==> config.mk <==
export PLATFORM = asap7
export DESIGN_NAME = fp_mul_pipe
export DESIGN_NICKNAME = d
export VERILOG_FILES = /design/src/rtl/fp_mul_pkg.sv /design/src/rtl/fp_round_norm.sv /design/src/rtl/fp_mul_pipe.sv
export SDC_FILE = /design/constraint.sdc
export NUM_CORES = 2
export LEC_CHECK = 0
export ABC_CLOCK_PERIOD_IN_PS = 972
export BUFFER_PORTS_ARGS = -buffer_cell BUFx2_ASAP7_75t_R
export CAP_MARGIN = 40
export CORE_UTILIZATION = 64
export CORNER = BC
export DETAILED_ROUTE_END_ITERATION = 16
export HOLD_SLACK_MARGIN = 3.0
export PLACE_DENSITY = 0.92
export RECOVER_POWER = 50
export SYNTH_ARGS = -nofsm -noshare
export SYNTH_HDL_FRONTEND = slang
export SYNTH_SLANG_ARGS = --single-unit
==> constraint.sdc <==
# times in ps, capacitances in fF
create_clock -name clk -period 972 [get_ports clk]
set_input_delay 145.8 -clock clk [delete_from_list [all_inputs] [get_ports clk]]
set_output_delay 145.8 -clock clk [all_outputs]
set_load 0.5 [all_outputs]
==> src/rtl/fp_mul_pkg.sv <==
// Shared types and helpers for the pipelined FP multiplier.
// Operand classes, flag bit positions, bias and canonical QNaN.
package fp_mul_pkg;

    typedef enum logic [2:0] {
        CLS_ZERO = 3'd0,
        CLS_NORM = 3'd1,
        CLS_SUB  = 3'd2,
        CLS_INF  = 3'd3,
        CLS_NAN  = 3'd4
    } fp_cls_e;

    localparam int FLG_INV = 3;
    localparam int FLG_OVF = 2;
    localparam int FLG_UNF = 1;
    localparam int FLG_NX  = 0;

    function automatic int fp_bias(input int exp_w);
        return (1 << (exp_w - 1)) - 1;
    endfunction

    // LSB-aligned in a wide vector; callers keep the low FP_W bits
    function automatic logic [127:0] fp_qnan(input int exp_w, input int man_w);
        logic [127:0] v;
        v = '0;
        for (int i = 0; i < exp_w; i++) begin
            v[man_w + i] = 1'b1;
        end
        v[man_w - 1] = 1'b1;
        return v;
    endfunction

endpackage

==> src/rtl/fp_round_norm.sv <==
// Normalise, round-to-nearest-even and pack a significand product.
// FP_MUL_SUBNORMAL_EN adds the leading-zero normaliser and denormal shifter.
module fp_round_norm
    import fp_mul_pkg::*;
#(
    parameter int EXP_W = 8,
    parameter int MAN_W = 23,
    localparam int FP_W = 1 + EXP_W + MAN_W,
    localparam int PW = 2 * MAN_W + 2
) (
    input  logic                    i_sign,
    input  logic signed [EXP_W+1:0] i_exp,
    input  logic [PW-1:0]           i_prod,
    input  fp_cls_e                 i_cls,
    output logic [FP_W-1:0]         o_res,
    output logic [3:0]              o_flags
);

    localparam logic [127:0] QNAN_X = fp_qnan(EXP_W, MAN_W);
    localparam logic [FP_W-1:0] QNAN = QNAN_X[FP_W-1:0];
    localparam int EMAX = (1 << EXP_W) - 1;

    int               w_en;
    int               w_er;
    logic [PW-1:0]    w_norm;
    logic [MAN_W:0]   w_mant;
    logic [MAN_W+1:0] w_mr;
    logic             w_g;
    logic             w_s;
    logic             w_stk;
    logic             w_rup;
    logic             w_tiny;
    logic             w_nx;
    logic             w_flush;
    logic             w_uf;
`ifdef FP_MUL_SUBNORMAL_EN
    int               w_lz;
    int               w_sh;
    logic             w_found;
`endif

    always_comb begin
        w_en  = int'(i_exp) + 1;
        w_stk = 1'b0;
`ifdef FP_MUL_SUBNORMAL_EN
        w_lz    = 0;
        w_found = 1'b0;
        for (int i = PW - 1; i >= 0; i--) begin
            if (!w_found) begin
                if (i_prod[i]) w_found = 1'b1;
                else           w_lz = w_lz + 1;
            end
        end
        w_norm = i_prod << w_lz;
        w_en   = w_en - w_lz;
        w_tiny = (w_en < 1);
        w_sh   = 0;
        // Tiny results drop into the subnormal field (exponent code 0)
        if (w_tiny) begin
            w_sh   = (1 - w_en > PW) ? PW : 1 - w_en;
            w_stk  = |(w_norm & ~({PW{1'b1}} << w_sh));
            w_norm = w_norm >> w_sh;
            w_en   = 0;
        end
        w_flush = 1'b0;
`else
        w_norm = i_prod[PW-1] ? i_prod : i_prod << 1;
        if (!i_prod[PW-1]) w_en = w_en - 1;
        w_tiny  = (w_en < 1);
        w_flush = w_tiny;
`endif
        w_mant = w_norm[PW-1 -: MAN_W+1];
        w_g    = w_norm[MAN_W];
        w_s    = (|w_norm[MAN_W-1:0]) | w_stk;
        w_rup  = w_g & (w_s | w_mant[0]);
        w_mr   = {1'b0, w_mant} + {{(MAN_W+1){1'b0}}, w_rup};
        w_er   = w_en;
        if (w_mr[MAN_W+1]) begin
            w_mr = w_mr >> 1;
            w_er = w_er + 1;
        end else if (w_er == 0 && w_mr[MAN_W]) begin
            w_er = 1;
        end
        w_nx = w_g | w_s;
`ifdef FP_MUL_SUBNORMAL_EN
        w_uf = w_tiny & w_nx;
`else
        w_uf = 1'b0;
`endif

        o_res   = '0;
        o_flags = '0;
        case (i_cls)
            CLS_NAN: begin
                o_res            = QNAN;
                o_flags[FLG_INV] = 1'b1;
            end
            CLS_INF:  o_res = {i_sign, {EXP_W{1'b1}}, {MAN_W{1'b0}}};
            CLS_ZERO: o_res = {i_sign, {(FP_W-1){1'b0}}};
            default: begin
                if (w_flush) begin
                    o_res            = {i_sign, {(FP_W-1){1'b0}}};
                    o_flags[FLG_UNF] = 1'b1;
                    o_flags[FLG_NX]  = 1'b1;
                end else if (w_er >= EMAX) begin
                    o_res            = {i_sign, {EXP_W{1'b1}}, {MAN_W{1'b0}}};
                    o_flags[FLG_OVF] = 1'b1;
                    o_flags[FLG_NX]  = 1'b1;
                end else begin
                    o_res            = {i_sign, w_er[EXP_W-1:0], w_mr[MAN_W-1:0]};
                    o_flags[FLG_NX]  = w_nx;
                    o_flags[FLG_UNF] = w_uf;
                end
            end
        endcase
    end

endmodule

==> src/rtl/fp_mul_pipe.sv <==
// 3-stage IEEE-754-style multiplier, RNE, flags, valid/ready backpressure.
// Define FP_MUL_SUBNORMAL_EN for gradual underflow; default flushes to zero.
module fp_mul_pipe
    import fp_mul_pkg::*;
#(
    parameter int EXP_W = 8,
    parameter int MAN_W = 23,
    localparam int FP_W = 1 + EXP_W + MAN_W
) (
    input  logic            clk,
    input  logic            rst,
    input  logic            in_valid,
    output logic            in_ready,
    input  logic [FP_W-1:0] FP_A,
    input  logic [FP_W-1:0] FP_B,
    output logic            out_valid,
    input  logic            out_ready,
    output logic [FP_W-1:0] FP_out,
    output logic [3:0]      flags
);

    localparam int PW = 2 * MAN_W + 2;
    localparam int XW = EXP_W + 2;
    localparam logic [XW-1:0] BIAS = XW'(fp_bias(EXP_W));

    function automatic fp_cls_e classify(
        input logic [EXP_W-1:0] e,
        input logic [MAN_W-1:0] f
    );
        if (&e) return (|f) ? CLS_NAN : CLS_INF;
`ifdef FP_MUL_SUBNORMAL_EN
        if (e == '0) return (|f) ? CLS_SUB : CLS_ZERO;
`else
        if (e == '0) return CLS_ZERO;
`endif
        return CLS_NORM;
    endfunction

    logic [EXP_W-1:0] w_ea, w_eb;
    logic [MAN_W-1:0] w_fa, w_fb;
    logic [MAN_W:0]   w_ma, w_mb;
    logic [XW-1:0]    w_xa, w_xb, w_exp;
    fp_cls_e          w_ca, w_cb, w_cls;
    logic             w_stall;
    logic [FP_W-1:0]  w_res;
    logic [3:0]       w_flags;

    logic                 r1_valid, r2_valid, r3_valid;
    logic                 r1_sign, r2_sign;
    logic signed [XW-1:0] r1_exp, r2_exp;
    logic [MAN_W:0]       r1_ma, r1_mb;
    fp_cls_e              r1_cls, r2_cls;
    logic [PW-1:0]        r2_prod;
    logic [FP_W-1:0]      r3_out;
    logic [3:0]           r3_flags;

    assign w_stall   = r3_valid & ~out_ready;
    assign in_ready  = ~w_stall;
    assign out_valid = r3_valid;
    assign FP_out    = r3_out;
    assign flags     = r3_flags;

    always_comb begin
        w_ea = FP_A[FP_W-2 -: EXP_W];
        w_eb = FP_B[FP_W-2 -: EXP_W];
        w_fa = FP_A[MAN_W-1:0];
        w_fb = FP_B[MAN_W-1:0];
        w_ca = classify(w_ea, w_fa);
        w_cb = classify(w_eb, w_fb);
        w_ma = {w_ca == CLS_NORM, w_fa};
        w_mb = {w_cb == CLS_NORM, w_fb};
        // Subnormals have exponent code 0 but weigh as exponent 1
        w_xa  = {2'b00, w_ea} | XW'(w_ca == CLS_SUB);
        w_xb  = {2'b00, w_eb} | XW'(w_cb == CLS_SUB);
        w_exp = w_xa + w_xb - BIAS;
        if (w_ca == CLS_NAN || w_cb == CLS_NAN
            || (w_ca == CLS_INF && w_cb == CLS_ZERO)
            || (w_ca == CLS_ZERO && w_cb == CLS_INF)) begin
            w_cls = CLS_NAN;
        end else if (w_ca == CLS_INF || w_cb == CLS_INF) begin
            w_cls = CLS_INF;
        end else if (w_ca == CLS_ZERO || w_cb == CLS_ZERO) begin
            w_cls = CLS_ZERO;
        end else begin
            w_cls = CLS_NORM;
        end
    end

    always_ff @(posedge clk) begin
        if (rst) begin
            r1_valid <= 1'b0;
            r1_sign  <= 1'b0;
            r1_exp   <= '0;
            r1_ma    <= '0;
            r1_mb    <= '0;
            r1_cls   <= CLS_ZERO;
        end else if (!w_stall) begin
            r1_valid <= in_valid;
            r1_sign  <= FP_A[FP_W-1] ^ FP_B[FP_W-1];
            r1_exp   <= $signed(w_exp);
            r1_ma    <= w_ma;
            r1_mb    <= w_mb;
            r1_cls   <= w_cls;
        end
    end

    always_ff @(posedge clk) begin
        if (rst) begin
            r2_valid <= 1'b0;
            r2_sign  <= 1'b0;
            r2_exp   <= '0;
            r2_prod  <= '0;
            r2_cls   <= CLS_ZERO;
        end else if (!w_stall) begin
            r2_valid <= r1_valid;
            r2_sign  <= r1_sign;
            r2_exp   <= r1_exp;
            r2_prod  <= PW'(r1_ma) * PW'(r1_mb);
            r2_cls   <= r1_cls;
        end
    end

    fp_round_norm #(
        .EXP_W (EXP_W),
        .MAN_W (MAN_W)
    ) u_round (
        .i_sign  (r2_sign),
        .i_exp   (r2_exp),
        .i_prod  (r2_prod),
        .i_cls   (r2_cls),
        .o_res   (w_res),
        .o_flags (w_flags)
    );

    always_ff @(posedge clk) begin
        if (rst) begin
            r3_valid <= 1'b0;
            r3_out   <= '0;
            r3_flags <= '0;
        end else if (!w_stall) begin
            r3_valid <= r2_valid;
            r3_out   <= w_res;
            r3_flags <= w_flags;
        end
    end

endmodule

# After elaboration in Yosys (flattened, before gate mapping)
# Cells that the tools add are included.
# W data, S select, Z words.
# word_totals
register_bits	163
latch_bits	0
ram_bits	0
rom_bits	0
in_bits	68
out_inout_bits	38
elab_cells	95
memories	0
# op_classes
add_sub_neg	6
mul	1
div	0
n_lt_le_gt_ge	2
n_eq_ne	10
n_shift	0
mux	33
bitwise	9
n_reduce_logical	20
# ops
op	n
$mux W32	3
$pmux W32 S3	1
$reduce_or A23 Y1	3
$mux W31	2
$mul A24 B24 Y48	1
$mux W48	1
$mux W3	12
$add A32 B2 Y32 const B	1
$ge A32 B9 Y1 const B	1
$logic_not A32 Y1	1
$lt A32 B2 Y1 const B	1
$sub A32 B2 Y32 const B	1
$add A24 B1 Y25	1
$mux W23	1
$logic_not A8 Y1	2
$or A8 B1 Y8	2
$reduce_and A8 Y1	2
$eq A3 B2 Y1 const B	5
$add A10 B2 Y11 const B	1
$mux W1	11
$sub A9 B7 Y10 const B	1
$add A8 B8 Y9	1
$eq A3 B3 Y1 const B	3
$logic_not A3 Y1	3
9 further kinds	20

# Longest topological paths before layout
# logic_depth
ltp_word	12
depth_mapped	29
mapped_depth_nobuf	26

# Cells and area by module
# From an unflattened synthesis, not the netlist that was laid out.
# unflattened
cells_unflattened	3705
hier_area_um2	402.612
# by_module_without_submodules
module	n_inst	cells_per_inst	area_each_um2	seq_area_each_um2
fp_mul_pipe	1	3406	372.388	47.531
fp_round_norm	1	299	30.224	0.000

# Worst setup path before layout
# Ideal clock, no wire load.
# synth_timing
path_kind	reg2reg
start	register r1_ma[2]
end	register r2_prod[41]
setup_ps	15.4
t_arrival_ps	713.3
required_ps	956.6
path_slack_ps	243.3
path_stages_with_launch	27
path_buffers	3
period_less_slack_ps	728.7
path_cell_list	DFFHQNx1 -> BUFx2 -> BUFx2 -> BUFx2 -> NOR2x1 -> FAx1 -> INVx1 -> FAx1 -> XNOR2x2 -> XNOR2x2 -> OR4x1 -> INVx1 -> FAx1 -> XOR2x2 -> FAx1 -> INVx1 -> FAx1 -> MAJx2 -> AO21x1 -> AO221x1 -> OA211x2 -> OA21x2 -> OA211x2 -> OA21x2 -> OR3x1 -> NAND3x1 -> AO32x1
# synth_between
elab_chain_len	1
# synth_rtl
element	line_no	rtl
start: declaration	fp_mul_pipe.sv:51	logic [MAN_W:0] r1_ma, r1_mb;
start signal: assignment	fp_mul_pipe.sv:101	r1_ma <= w_ma;
$mul A24 B24 Y48	fp_mul_pipe.sv:118	r2_prod <= PW'(r1_ma) * PW'(r1_mb);
end signal: assignment	fp_mul_pipe.sv:118	
end: declaration	fp_mul_pipe.sv:53	logic [PW-1:0] r2_prod;
# Every way passes these cells.
# A chain may end at the register's enable or synchronous reset.

# Worst setup path after layout
# layout_timing
start	register r1_ma[6]
end	register r2_prod[41]
# The elaborated chain is that of the path after synthesis.

==> metrics <==
Switching Fraction 45.7%; Sequential Power Share 14.4%; Pwr Total 2.70 mW; internal power 1.47 mW; Final GP Congestion 0.630; Hold Crit Class flip-flop to flip-flop; HPWL Detailed 6.67 mm; Final Instance Area 404 µm²; final worst path period share 82.3%; CP arrival 851 ps; Layout Nets 4093; fraction of layout cells with a size suffix above 1 25.1%; area post-placement 396 µm²; worst skew pair latency 73 ps; fmax 1.25 GHz; CTS buffer count 17; clock buffer depth 2; largest net degree at the start of global routing 116; asr flop ratio synth 0%; first-pass GRT wire length 13.4 mm; Iter 0 DRT Violations 695; data required time of the critical path 1023 ps; Reg2Reg Depth 23; chip width 26.8 µm; synthesized cell area 394 µm²; status finished, violations left; Mapped Nets 4136; PortBufs 105; clk slew on worst S/H paths 21 ps; Fin Setup TNS 0 ps; Worst Hold Depth 1; register area share after synthesis 12.1%; post-synthesis cell type count 44; drt total wl 8.23 mm; Area growth syn-to-layout 2.62%; Slew HR -37.6%; crit path cell chain NOR2x1 > FAx1 > INVx1 > FAx1 > XNOR2x2 > XNOR2x2 > OR4x1 > INVx1 > FAx1 > XOR2x2 > FAx1 > INVx1 > FAx1 > MAJx2 > AO21x1 > AO221x1 > OA211x2 > OA21x2 > OA211x2 > OA21x2 > OR3x1 > NAND3x1 > AO32x1; DR WL/cell 2.20 µm; H-tree levels 4; fin. max-slew vios 116; worst-margin pin slew 440 ps; full die area 718 µm²; kind of critical path flip-flop to flip-flop; core area 608 µm²; CTS Hold Buffers Added 0; Pwr Density 6690 mW/mm²; Worst Path Max Fanout 19; via count 27900; CP Capture Type flip-flop; root buffer cell BUFx8; Resize count post-CTS 0; antenna diode count 0; Post-DRT Antenna Nets 0; dominant cells by area after synthesis FAx1, NOR2x1, DFFHQNx1; GRT Resource Usage Total 14.1%; Clock Sinks 163; min cycle time layout 800 ps; clk_skew 17.6 ps; floorplan row count 91; LEAKAGE 285 nW; worst vdd ir 4650 µV; sw power 1.24 mW; vias in the first global route 26900; Combinational Power Share 73.5%; Synth top area share 24.6%; Syn Inst Count 3593; Main synth FF type DFFHQNx1; Clock Power Share 12.1%; syn_area_per_cell 0.110 µm²; failing checks max-capacitance violations, max-slew violations; Worst path most repeated cell FAx1; RSZ-0062 raised after global routing false; Ports 106; Initial Util 64.8%; Setup Fix Bufs, Post-CTS 0; Die Span Y 26.8 µm; final hold vios 0; largest area contributor in the netlist FAx1; total global routing overflow 0; total number of yosys warnings 1; drt pass-1 iters 4; Startpoint Class flip-flop; final setup violation count 0; critical path's slowest cell DFFHQNx1; vias per cell 7.44; slowest stage delay, CP 101 ps; DRC 0; CTS tree built; Max-cap violations 1; register bit total from synthesis 163
## metal layers
| metal | wire length, µm | track usage (%) | vias up |
|---|---|---|---|
| M1 | - | - | 9569 |
| M2 | 2290 | 31.1 | 15500 |
| M3 | 4310 | 30.2 | 2645 |
| M4 | 1430 | 4.73 | 184 |
| M5 | 196 | 2.44 | 0 |
| M6 | 0 | 0 | 0 |
| M7 | 0 | 0 | - |
## state kept, by name, indices dropped and copies added (netlist names), 3 cells and up
name	count
r1_exp	10
r2_cls	3
r1_cls	3
flags	4
r2_prod	48
r1_mb	24
r1_ma	24
r2_exp	10
FP_out	32
## final timing paths
path / start / endpoint / slack (ps)
worst max register to register: r1_ma[6]$_SDFFE_PP0N_ / r2_prod[41]$_SDFFE_PP0N_ / 172
worst min-delay path: FP_out[9]$_SDFFE_PP0N_ / FP_out[9]$_SDFFE_PP0N_ / 36
worst max-delay path: r1_ma[6]$_SDFFE_PP0N_ / r2_prod[41]$_SDFFE_PP0N_ / 172
worst min register to register: FP_out[9]$_SDFFE_PP0N_ / FP_out[9]$_SDFFE_PP0N_ / 36
## worst max-delay path: cells and delay by family (launching register included)
family                     cells  cell delay, ps
adders and majority gates      6             257
and+or+nand+nor                4             101
buffers and inverters          3              46
AOI/OAI and AO/OA              7             166
DFF                            1             101
xor gates and xnor gates       3              90
## final cells by class
| cell class | instances | area [µm²] |
|---|---|---|
| Clock inverter | 15 | 3.30 |
| Inverter | 929 | 40.6 |
| Timing Repair Buffer | 163 | 13.4 |
| Clock buffer | 17 | 5.31 |
| Fill cell | 2415 | 204 |
| Sequential cell | 163 | 47.5 |
| Multi-Input combinational cell | 2276 | 289 |
| Tap cell | 182 | 5.31 |
## cell usage in the layout, fill, tap and decap left out, types with 3 or more instances in the layout
cell type,count
INVx1,929
NOR2x1,594
FAx1,475
DFFHQNx1,163
NAND2x1,151
XNOR2x2,139
OR2x2,120
OA211x2,116
BUFx2,109
XOR2x2,99
OA21x2,79
AND2x2,79
OR3x1,66
AO21x1,64
BUFx3,50
MAJx2,49
OR4x1,42
OAI22x1,32
AOI21x1,23
AND3x1,22
OAI21x1,19
BUFx16f,18
AND4x1,15
OR5x1,12
AOI221x1,12
AO32x1,8
AO221x1,8
NAND3x1,8
AND5x1,6
AOI211x1,6
AO22x1,5
NOR3x1,4
AOI22x1,4
OA22x2,4
OA222x2,4
INVx8,4
INVx6,3
## cells by family after synthesis
| logic type | count (synthesis) | share of synthesized area [%] |
|---|---|---|
| AOI/OAI and AO/OA | 392 | 11.8 |
| xor gates and xnor gates | 239 | 9.74 |
| adders and majority gates | 524 | 26.3 |
| buffers and inverters | 1154 | 14.6 |
| DFF | 163 | 12.1 |
| and+or+nand+nor | 1121 | 25.5 |
## synthesized netlist by cell type (15+ instances only)
cell,instances
AND2x2,79
AND3x1,22
AND4x1,15
AO21x1,64
AOI21x1,23
BUFx2,218
DFFHQNx1,163
FAx1,475
INVx1,929
MAJx2,49
NAND2x1,151
NOR2x1,594
OA211x2,116
OA21x2,79
OAI21x1,19
OAI22x1,32
OR2x2,120
OR3x1,66
OR4x1,42
XNOR2x2,139
XOR2x2,99
## stage by stage
stage / cells / worst slack (ps) / hold slack [ps] / utilization [%]
after floorplan: 3593 / 243 / 34.3 / -
after global placement: 3709 / 213 / 35.2 / 65.0
after detailed placement: 3712 / 204 / 35.5 / 65.1
after CTS: 3744 / 186 / 35.7 / 66.5
after global routing: 3745 / 158 / 36.6 / 66.5
final: 3745 / 172 / 35.7 / 66.5
## power by group through the flow
stage | clock network (mW) | registers [mW] | logic [mW]
detailed placement | 0 | 0.397 | 1.96
CTS | 0.326 | 0.390 | 1.97
floorplan | 0 | 0.360 | 1.85
finish | 0.326 | 0.390 | 1.99
global placement | 0 | 0.397 | 1.93
global route | 0.336 | 0.393 | 2.06
(Power assumes the default switching activity.)
